### src/rtl/output_bram_drain_ctrl.sv
`default_nettype none
// ============================================================================
// output_bram_drain_ctrl : reads output BRAM rows and streams lanes one beat at a time
// Rev 1.0
// ============================================================================
module output_bram_drain_ctrl #(
  parameter int DW        = 16,
  parameter int NUM_BRAMS = 16,
  parameter int O_ADDR_W  = 10,
  parameter int RD_LAT    = 1
) (
  input  logic                          clk,
  input  logic                          rst_top,
  input  logic                          start,
  input  logic [O_ADDR_W-1:0]           base_addr,
  input  logic [O_ADDR_W:0]             num_rows,
  output logic                          ext_read_mode,
  output logic [NUM_BRAMS*O_ADDR_W-1:0] ext_read_addr_flat,
  input  logic [NUM_BRAMS*DW-1:0]       bram_read_data_flat,
  output logic [DW-1:0]                 m_data,
  output logic                          m_valid,
  input  logic                          m_ready,
  output logic                          m_last,
  output logic                          busy,
  output logic                          done
);

  localparam int LW = (NUM_BRAMS > 1) ? $clog2(NUM_BRAMS) : 1;

  localparam logic [2:0] S_IDLE  = 3'd0;
  localparam logic [2:0] S_ISSUE = 3'd1;
  localparam logic [2:0] S_WAIT  = 3'd2;
  localparam logic [2:0] S_SEND  = 3'd3;
  localparam logic [2:0] S_FIN   = 3'd4;

  localparam logic [LW-1:0]     LANE_LAST = LW'(NUM_BRAMS - 1);
  localparam logic [2:0]        WAIT_LAST = 3'(RD_LAT);
  localparam logic [O_ADDR_W:0] ROW_ONE   = {{O_ADDR_W{1'b0}}, 1'b1};

  logic [2:0]          state_q, state_d;
  logic [O_ADDR_W-1:0] base_q, base_d;
  logic [O_ADDR_W:0]   num_rows_q, num_rows_d;
  logic [O_ADDR_W:0]   row_cnt_q, row_cnt_d;
  logic [LW-1:0]       lane_idx_q, lane_idx_d;
  logic [2:0]          wait_cnt_q, wait_cnt_d;
  logic [DW-1:0]       row_buf_q [NUM_BRAMS];
  logic [DW-1:0]       row_buf_d [NUM_BRAMS];

  logic [O_ADDR_W-1:0] rd_addr;
  logic [O_ADDR_W:0]   row_next;
  logic                lane_last;
  logic                last_row;

  // Address arithmetic is O_ADDR_W wide, so the row address wraps naturally.
  assign rd_addr   = base_q + row_cnt_q[O_ADDR_W-1:0];
  assign row_next  = row_cnt_q + ROW_ONE;
  assign lane_last = (lane_idx_q == LANE_LAST);
  assign last_row  = (row_next == num_rows_q);

  assign ext_read_mode = (state_q == S_ISSUE) || (state_q == S_WAIT) || (state_q == S_SEND);
  assign m_valid       = (state_q == S_SEND);
  assign m_data        = row_buf_q[lane_idx_q];
  assign m_last        = last_row && lane_last && m_valid;
  assign busy          = (state_q != S_IDLE);
  assign done          = (state_q == S_FIN);

  genvar g;
  generate
    for (g = 0; g < NUM_BRAMS; g++) begin : g_lane_addr
      assign ext_read_addr_flat[g*O_ADDR_W +: O_ADDR_W] = ext_read_mode ? rd_addr : '0;
    end
  endgenerate

  always_comb begin
    state_d    = state_q;
    base_d     = base_q;
    num_rows_d = num_rows_q;
    row_cnt_d  = row_cnt_q;
    lane_idx_d = lane_idx_q;
    wait_cnt_d = wait_cnt_q;
    row_buf_d  = row_buf_q;
    case (state_q)
      S_IDLE: begin
        if (start) begin
          if (num_rows != '0) begin
            base_d     = base_addr;
            num_rows_d = num_rows;
            row_cnt_d  = '0;
            state_d    = S_ISSUE;
          end else begin
            state_d = S_FIN;
          end
        end
      end
      S_ISSUE: begin
        wait_cnt_d = 3'd1;
        state_d    = S_WAIT;
      end
      S_WAIT: begin
        if (wait_cnt_q == WAIT_LAST) begin
          for (int i = 0; i < NUM_BRAMS; i++) begin
            row_buf_d[i] = bram_read_data_flat[i*DW +: DW];
          end
          lane_idx_d = '0;
          state_d    = S_SEND;
        end else begin
          wait_cnt_d = wait_cnt_q + 3'd1;
        end
      end
      S_SEND: begin
        if (m_ready) begin
          if (lane_last) begin
            row_cnt_d  = row_next;
            lane_idx_d = '0;
            state_d    = last_row ? S_FIN : S_ISSUE;
          end else begin
            lane_idx_d = lane_idx_q + 1'b1;
          end
        end
      end
      S_FIN:   state_d = S_IDLE;
      default: state_d = S_IDLE;
    endcase
  end

  always_ff @(posedge clk) begin
    if (rst_top) begin
      state_q    <= S_IDLE;
      base_q     <= '0;
      num_rows_q <= '0;
      row_cnt_q  <= '0;
      lane_idx_q <= '0;
      wait_cnt_q <= '0;
      for (int i = 0; i < NUM_BRAMS; i++) begin
        row_buf_q[i] <= '0;
      end
    end else begin
      state_q    <= state_d;
      base_q     <= base_d;
      num_rows_q <= num_rows_d;
      row_cnt_q  <= row_cnt_d;
      lane_idx_q <= lane_idx_d;
      wait_cnt_q <= wait_cnt_d;
      row_buf_q  <= row_buf_d;
    end
  end

endmodule
`default_nettype wire

### config.mk
export PLATFORM = ihp-sg13g2
export DESIGN_NAME = output_bram_drain_ctrl
export DESIGN_NICKNAME = d
export VERILOG_FILES = /design/src/rtl/output_bram_drain_ctrl.sv
export SDC_FILE = /design/constraint.sdc
export NUM_CORES = 1
export LEC_CHECK = 0
export ABC_AREA = 1
export BUFFER_PORTS_ARGS = -buffer_cell sg13g2_buf_2
export CAP_MARGIN = 20
export CORE_UTILIZATION = 45
export CTS_CLUSTER_SIZE = 7
export DETAILED_ROUTE_END_ITERATION = 8
export HOLD_SLACK_MARGIN = 0.02
export PLACE_DENSITY = 0.7
export SYNTH_ARGS = -nofsm -noshare
export SYNTH_HDL_FRONTEND = slang
export SYNTH_SLANG_ARGS = --single-unit
### constraint.sdc
create_clock -name clk -period 2.25 [get_ports clk]
set_input_delay 0.45 -clock clk [delete_from_list [all_inputs] [get_ports clk]]
set_output_delay 0.45 -clock clk [all_outputs]
set_load 0.02 [all_outputs]
==> results.cfg, run 1 <==
[global_route]
grt_max_degree = 17
antenna_found_initial = 0
grt_pass1_vias = 15229
track_usage = 0.121
grt_first_pass_wirelength_mm = 113
gr-total-overflow = 0

[yosys]
synth.ff_latch_count = 298
synth.distinct_cells = 29
synth_common_cells = 373 x a21oi_1, 316 x o21ai_1, 306 x inv_1
ys_seq_area_frac = 0.521
avgSynthCellArea_um2 = 14.7
yosys_warnings = 1
postSynthCellCount = 1911
synthTopCellsByArea = dfrbpq_1 52%, a21oi_1 12%, o21ai_1 10%, buf_1 7.5%, inv_1 5.9%
yosysTopAreaCellShare = 0.521
syn_area_um2 = 28000
synth_top_area_cell = dfrbpq_1
yosysMostFrequentCell = a21oi_1
synthFlopType = dfrbpq_1

[die]
die_x_um = 284
die-area_um2 = 80900
initial_utilization = 0.457
nWellTaps = 0
die_y_um = 284
rows = 65
io_pins = 462
coreArea_um2 = 61200

[finish]
final_nets = 3018
multi_input_area_um2 = 9630
fin_cells = 2741
area.sequential_um2 = 14600
nFillCells = 3185
drive_above_1_share = 0.230
num_antenna_cells = 0
area_growth_pct = 36.8

[worst_setup_path]
endpoint_kind = output port
startpoint_type = flop
crit_family = simple AND/OR/NAND/NOR gates
path_max_fanout = 4
max_stage_delay_ps = 190
crit_top_cell = nand3_1
crit_required_ps = 1800
r2r_setup_slack_ps = 480
cp_num_buf_inv = 4
critPathArrivalTime_ps = 1940
crit_chain = buf_2 -> nand3_1 -> nand2b_2 -> nor2_2 -> nand3_1 -> buf_2 -> nand3b_1 -> buf_4 -> nand2_2 -> xnor2_1 -> nand3_1 -> nor2_2 -> nand3b_1 -> nor2b_2 -> buf_8
slowest_stage = dfrbpq_2
worstSetupPathType = flop to output port

[place]
placed_cells = 2629
routabilityCongestion = 0.586
post-place-ws_ps = -6.30
dpl.hpwl_mm = 63.1
io_buffers = 461

[run_status]
status = finished with violations
violations = negative setup slack

[clock_network]
clockRootBuffer = buf_8
hold_buffers = 0
path_clk_slew_ps = 30
cts_buffers = 52
htree_levels = 3
clockBufferDepth = 3
cts_tree = done
clock_sinks = 298
clk_latency_ps = 320

[drt]
post-route-drc-count = 0
wl_per_cell_um = 28.7
ant_nets = 0
firstDrtPassIters = 5
dr.first_iter.drc_count = 906
vias = 15143
viasPerCell = 5.52
totalWireLength_mm = 78.8

[sta]
period_share = 1.06
setup_viol = 41
fmax_mhz = 418
worstMarginPinSlew_ps = 359
fin_ws_ps = -141
rsz0062_at_grt = true
slew_headroom = 0.857
min_period_ps = 2390
hold_slack_ps = 289
hold_viol_final = 0
final.setup_skew_ps = 7.75
tns_ps = -2310
drv_slew = 0
fanout_violations = 0

[power]
pwr-share-comb = 0.256
p_per_area_nw_per_um2 = 489
peakVddDrop_uv = 14800
leakage_nw = 1700
power_mw = 18.7
clkPwrFrac = 0.273
swShare = 0.255
sequentialPowerShare = 0.471
internal_power_mw = 13.9
netSwitchingPower_mw = 4.78

[hold_path]
hp-class = flop to flop

[run]
maxCapViolCount = 0
worst paths after layout:
| kind | start | endpoint | cells after the start |
|---|---|---|---|
| worst max-delay path | row_cnt_q[0] | m_last | 15 |
| worst min-delay path | row_buf_q[45] | row_buf_q[45] | 2 |
| worst max register to register | state_q[1] | row_buf_q[14] | 11 |
| worst min register to register | row_buf_q[45] | row_buf_q[45] | 2 |
tightest hold or removal path, cell delays in order (launching register included):
cell and delay, ps:
dfrbpq_1 160, inv_1 40, a21oi_1 50
layout make-up:
type / count / area share
multi-input cells: 1011 / 0.252
flip-flops and latches: 298 / 0.382
clock buffers: 58 / 0.0630
tie cells: 298 / 0.0565
inverters: 306 / 0.0438
repair buffers: 770 / 0.204
cell usage in the layout (no fill, tap or decap), types with 6 or more instances in the layout:
cell type	count
xnor2_1	14
a221oi_1	73
inv_1	304
buf_8	53
xor2_1	12
nor2_2	6
dfrbpq_2	7
nand2_1	44
buf_4	16
nand2b_1	11
nand3_1	19
nor3_1	12
nor2_1	79
dfrbpq_1	291
buf_2	453
o21ai_1	316
buf_1	243
buf_16	63
nor2b_2	6
a21oi_1	373
a22oi_1	6
tiehi	298
nand2_2	19
stage by stage:
step                      cell area [um2]  utilization
after detailed placement            34100        0.558
after CTS                           37400        0.611
final                               38300        0.626
after floorplan                     30200            -
after global routing                38300        0.626
after global placement              34100        0.558
per-layer routing:
metal | up-vias | routed length [um] | global-route usage | part of all wire
Metal2 | 6916 | 39000 | 0.281 | 0.49
Metal3 | 395 | 36500 | 0.203 | 0.46
Metal5 | - | 62 | 0 | 0.00079
Metal1 | 7827 | - | - | -
Metal4 | 5 | 3230 | 0.00758 | 0.041
timing repair:
action,4_1_cts,5_1_grt
resized for setup,70,80
setup endpoints to repair,72,139
pin swaps,13,16
setup buffers,31,28
cells by family after synthesis:
| group | count (synthesis) | synth area share |
|---|---|---|
| flip-flops | 298 | 0.521 |
| AO/OA/AOI/OAI | 769 | 0.264 |
| other | 1 | 0.000259 |
| AND/OR/NAND/NOR | 216 | 0.0629 |
| XOR/XNOR | 26 | 0.0135 |
| buffers and inverters | 601 | 0.138 |
power by group through the flow:
stage	combinational [mW]	clock (mW)	sequential, mW
after floorplan	2.62	0	8.77
after global placement	4.05	0	8.84
after detailed placement	4.14	0	8.86
after CTS	4.44	5.13	8.81
after global routing	5.19	5.34	8.87
final	4.79	5.11	8.81
sequential cells by signal (all words and copies together), names as in the netlist:
signal	cells
row_buf_q	256
num_rows_q	11
row_cnt_q	11
base_q	10
lane_idx_q	4
state_q	3
wait_cnt_q	3
(Power assumes the default switching activity.)
==> inputs of run 2 (changes only) <==
--- a/config.mk
+++ b/config.mk
@@ -10,3 +10,3 @@
 export CAP_MARGIN = 20
-export CORE_UTILIZATION = 45
+export CORE_UTILIZATION = 54
 export CTS_CLUSTER_SIZE = 7
@@ -14,3 +14,3 @@
 export HOLD_SLACK_MARGIN = 0.02
-export PLACE_DENSITY = 0.7
+export PLACE_DENSITY = 0.9
 export SYNTH_ARGS = -nofsm -noshare
==> constraint.sdc (replaced) <==
create_clock -name clk -period 2.25 [get_ports clk]
set_input_delay 0.225 -clock clk [delete_from_list [all_inputs] [get_ports clk]]
set_output_delay 0.225 -clock clk [all_outputs]
set_load 0.02 [all_outputs]
==> run 2 against run 1 <==
  * Die area down 15%
  * Utilization up 12 points
  * Final cell count decreased by 0.80%
  * Power decreased by 0.57%
  * The run still ends with negative setup slack unresolved
  * Setup slack got worse by 26 ps
  * Global-route usage is 2.5 points higher
  * Critical path depth increased by 6
  * First-iteration DRC count up 63%
  * Via count is 8.0% higher
  * Register-to-register slack worse by 180 ps
==> results.cfg, run 2 (same netlist as run 1, synthesis figures left out) <==
[run_status]
status = finished with violations
violations = negative setup slack

[clock_network]
htree_levels = 3
path_clk_slew_ps = 30
clock_sinks = 298
cts_buffers = 52
clockBufferDepth = 3
cts_tree = done
hold_buffers = 0
clockRootBuffer = buf_8
clk_latency_ps = 320

[drt]
ant_nets = 0
viasPerCell = 6.01
post-route-drc-count = 0
wl_per_cell_um = 31.2
vias = 16354
dr.first_iter.drc_count = 1475
totalWireLength_mm = 84.8
firstDrtPassIters = 5

[die]
die_x_um = 263
die-area_um2 = 69000
nWellTaps = 0
io_pins = 462
die_y_um = 263
initial_utilization = 0.553
rows = 59
coreArea_um2 = 50600

[global_route]
antenna_found_initial = 0
metal3_usage = 0.227
grt.metal4_usage = 0.0193
track_usage = 0.146
gr-total-overflow = 0
grt_first_pass_wirelength_mm = 116
grt_pass1_vias = 15409
top_usage_layer = Metal2
grt_max_degree = 17
use_metal2 = 0.352

[worst_setup_path]
r2r_setup_slack_ps = 300
crit_required_ps = 2030
path_max_fanout = 8
cp-endpoint = ext_read_addr_flat[29]
critPathArrivalTime_ps = 2190
worstSetupPathType = flop to output port
rr_worst_depth = 11
endpoint_kind = output port
r2r-end = row_buf_q[198]
critical_path.startpoint = row_cnt_q[0]
startpoint_type = flop
r2r_start = state_q[1]

[finish]
stdcell_area_um2 = 37600
fin_cells = 2719
drive_above_1_share = 0.224
largest_register = row_buf_q
reg_top3 = row_buf_q: 256 flops, num_rows_q: 11 flops, row_cnt_q: 11 flops
num_antenna_cells = 0
largest_reg_flops = 256
area_growth_pct = 34.3
final_nets = 2996
postLayoutCoreUtil = 0.742
layout_commonest_cell = buf_2
layout_common_cells = 473 x buf_2, 373 x a21oi_1, 316 x o21ai_1

[sta]
worstMarginPinSlew_ps = 437
final.setup_skew_ps = 11.3
slew_headroom = 0.826
fanout_violations = 0
period_share = 1.07
drv_slew = 0
setup_viol = 60
min_period_ps = 2420
fin_ws_ps = -167
hold_viol_final = 0
fmax_mhz = 414
tns_ps = -5290
rsz0062_at_grt = true

[place]
dpl.hpwl_mm = 64.1
placed_cells = 2622
io_buffers = 461
post-place-ws_ps = 61.6
placed_area_um2 = 34100
routabilityCongestion = 0.638

[hold_path]
holdPathStages = 2
hp-class = primary input to flop
holdCritStartpoint = rst_top

[power]
leakage_nw = 1130
peakVddDrop_uv = 21500
p_per_area_nw_per_um2 = 495

[run]
maxCapViolCount = 0
==> run 2: worst min-delay path by stage <==
stage / endpoint
2_1_floorplan: row_buf_q[73]
3_3_place_gp: row_buf_q[85]
3_5_place_dp: row_buf_q[90]
4_1_cts: row_buf_q[88]
5_1_grt: row_buf_q[27]
6_report: row_cnt_q[2]
==> run 2: report_power, final <==
| part | total [mW] | internal, mW | switching, mW |
|---|---|---|---|
| Sequential | 8.85 | 8.56 | 0.292 |
| Combinational | 4.68 | 1.75 | 2.93 |
| Clock | 5.08 | 3.40 | 1.67 |
==> run 2: cell type report <==
| class | instances | area, um2 |
|---|---|---|
| tie | 298 | 2160 |
| inverter | 306 | 1670 |
| sequential | 298 | 14600 |
| timing repair buffer | 748 | 7150 |
| fill | 2062 | 13000 |
| clock buffer | 58 | 2410 |
| multi-input combinational | 1011 | 9600 |
==> run 2: through the flow <==
stage | hold WS, ps | power, mW
2_1_floorplan | 267 | 11.4
3_3_place_gp | 277 | 12.8
3_5_place_dp | 281 | 13.0
4_1_cts | 73.0 | 18.1
5_1_grt | 76.7 | 19.2
6_report | 110 | 18.6
==> run 2: what timing repair did <==
| item | 4_1_cts | 5_1_grt |
|---|---|---|
| setup buffers | 14 | 25 |
| endpoints found under the setup margin | 49 | 84 |
| pin swaps | 3 | 11 |
| cloned | 0 | 0 |
| resized for setup | 18 | 83 |
==> run 2: metal layers <==
layer	vias to the layer above	routed length, um
Metal2	7593	40300
Metal1	7780	-
Metal5	-	51
Metal4	10	7900
Metal3	971	36500
==> run 2: worst max-delay path: stages (launching register included) <==
cell and delay [ps]:
dfrbpq_2 220, nand2_2 60, o21ai_1 190, nand2_2 120
nand2_2 70, nand2_2 60, nand2_2 50, nand2_2 70
nand2_2 50, nand2_2 70, nand2_2 60, nand2_2 60
nand2_2 60, nand2_2 70, nand2_2 50, nand2_2 70
nand3_1 50, nand2_1 60, nor2b_1 90, buf_2 150
buf_16 120, buf_8 90
==> inputs of run 3 (changes only) <==
Settings changed: CORE_UTILIZATION 54 to 49, PLACE_DENSITY 0.9 to 0.83.
==> run 3 against run 2 <==
  * Hold slack got worse by 3.3 ps
  * Non-clock buffer count fell by 14
  * Maximum frequency rose by 11%
  * Combinational power fell by 6.6%
  * First-iteration DRC count fell by 24%
  * Sequential share of layout area rose by 0.56 points
  * Die area rose by 8.8%
  * Via count fell by 4.9%
  * Critical endpoint unchanged
  * Utilization fell by 7.9 points
  * Clock skew rose by 4.6 ps
  * The flow now finishes without violations
==> results.cfg, run 3 (same netlist as run 1, synthesis figures left out) <==
[power]
power_mw = 18.3
swShare = 0.258
peakVddDrop_uv = 6760
leakage_nw = 1440
clkPwrFrac = 0.278
pwr-share-comb = 0.239
netSwitchingPower_mw = 4.72
p_per_area_nw_per_um2 = 493
internal_power_mw = 13.6
sequentialPowerShare = 0.483

[global_route]
gr-total-overflow = 0
track_usage = 0.131
grt_pass1_vias = 15045
grt_max_degree = 9
antenna_found_initial = 0
grt_first_pass_wirelength_mm = 114

[hold_path]
hp-class = primary input to flop

[run]
maxCapViolCount = 0

[drt]
dr.first_iter.drc_count = 1120
totalWireLength_mm = 79.0
wl_per_cell_um = 29.2
ant_nets = 0
vias = 15547
viasPerCell = 5.75
post-route-drc-count = 0
firstDrtPassIters = 5

[sta]
final.setup_skew_ps = 15.9
period_share = 0.971
fanout_violations = 0
rsz0062_at_grt = true
slew_headroom = 0.832
min_period_ps = 2180
worstMarginPinSlew_ps = 420
hold_viol_final = 0
drv_slew = 0
fmax_mhz = 458
setup_viol = 0

[worst_setup_path]
slowest_stage = dfrbpq_2
startpoint_type = flop
path_max_fanout = 8
cp_num_buf_inv = 2
crit_required_ps = 2030
critPathArrivalTime_ps = 1960
crit_family = simple AND/OR/NAND/NOR gates
crit_top_cell = nand2_2
max_stage_delay_ps = 220
endpoint_kind = output port
worstSetupPathType = flop to output port
crit_chain = nand2_2 -> o21ai_1 -> nand2_2 -> nand2_2 -> nand2_2 -> nand2_2 -> nand2_2 -> nand2_2 -> nand2_2 -> nand2_2 -> nand2_2 -> nand2_2 -> nand2_2 -> nand2_2 -> nand2_2 -> nand3_1 -> nand2_1 -> nor2b_2 -> buf_8 -> buf_2

[finish]
nFillCells = 2717
num_antenna_cells = 0
postLayoutCoreUtil = 0.663
largest_register = row_buf_q
reg_top3 = row_buf_q: 256 flops, num_rows_q: 11 flops, row_cnt_q: 11 flops
area_growth_pct = 32.4
largest_reg_flops = 256
layout_commonest_cell = buf_2
final_nets = 2982
drive_above_1_share = 0.217
layout_common_cells = 462 x buf_2, 373 x a21oi_1, 316 x o21ai_1

[clock_network]
path_clk_slew_ps = 20
hold_buffers = 0
htree_levels = 3
cts_buffers = 52
clock_sinks = 298
cts_tree = done
clk_latency_ps = 330
clockBufferDepth = 3
clockRootBuffer = buf_8

[die]
io_pins = 462
nWellTaps = 0
die_y_um = 274
rows = 62
initial_utilization = 0.501
die-area_um2 = 75100
die_x_um = 274
coreArea_um2 = 55900

[place]
dpl.hpwl_mm = 64.7
io_buffers = 461
routabilityCongestion = 0.673

[run_status]
status = complete, no violations
## run 3: cell types whose count changed in the layout (fill, tap and decap cells not counted), sizes merged
cell	delta
buf	-14
## run 3: per-layer routing
metal   share of wire  track usage  wire (um)
Metal2           0.49        0.315      38800
Metal4          0.062       0.0109       4910
Metal3           0.45        0.209      35200
Metal5        0.00011            0          9
## run 3: final timing paths
check / cells after the start / slack, ps / from / to
min: 3 / 110 / bram_read_data_flat[144] / row_buf_q[96]
max reg2reg: 10 / 370 / state_q[1] / row_buf_q[110]
min reg2reg: 2 / 290 / row_buf_q[41] / row_buf_q[41]
max: 20 / 70 / row_cnt_q[0] / ext_read_addr_flat[29]
## run 3: power by group through the flow
| stage | Combinational [mW] | Clock [mW] | Sequential (mW) |
|---|---|---|---|
| global placement | 3.95 | 0 | 8.85 |
| global route | 4.73 | 5.26 | 8.89 |
| finish | 4.37 | 5.08 | 8.83 |
| CTS | 4.13 | 5.07 | 8.82 |
| detailed placement | 4.08 | 0 | 8.88 |
| floorplan | 2.62 | 0 | 8.77 |
## run 3: metrics by stage
stage | hold slack, ps | std cells | area [um2] | TNS (ps) | setup WS, ps
5_1_grt | 76.5 | 2705 | 37100 | -3110 | -113
2_1_floorplan | 267 | 2208 | 30200 | 0 | 247
3_3_place_gp | 276 | 2616 | 34000 | 0 | 274
6_report | 106 | 2705 | 37100 | 0 | 65.3
3_5_place_dp | 281 | 2616 | 34000 | 0 | 208
4_1_cts | 76.5 | 2676 | 36500 | 0 | 3.61
## run 3: cell type report
cell class                      instances  area (um2)  area share
Clock buffer                           58        2410      0.0651
Timing Repair Buffer                  734        6620       0.178
Multi-Input combinational cell       1011        9600       0.259
Inverter                              306        1670      0.0450
Sequential cell                       298       14600       0.394
Tie cell                              298        2160      0.0583
## run 3: worst reg2reg max path, stage by stage, from the launching register on
cell and delay (ps):
dfrbpq_1 190, inv_1 70, nor2_2 120, inv_1 70
nor2_1 140, nand2_1 400, buf_4 220, buf_1 160
buf_1 170, o21ai_1 150, a21oi_1 80
## run 3: repair_timing
action	in CTS	in global routing
pin swaps	1	8
endpoints found under the setup margin	34	60
setup buffers	2	29
gates resized for setup	9	55
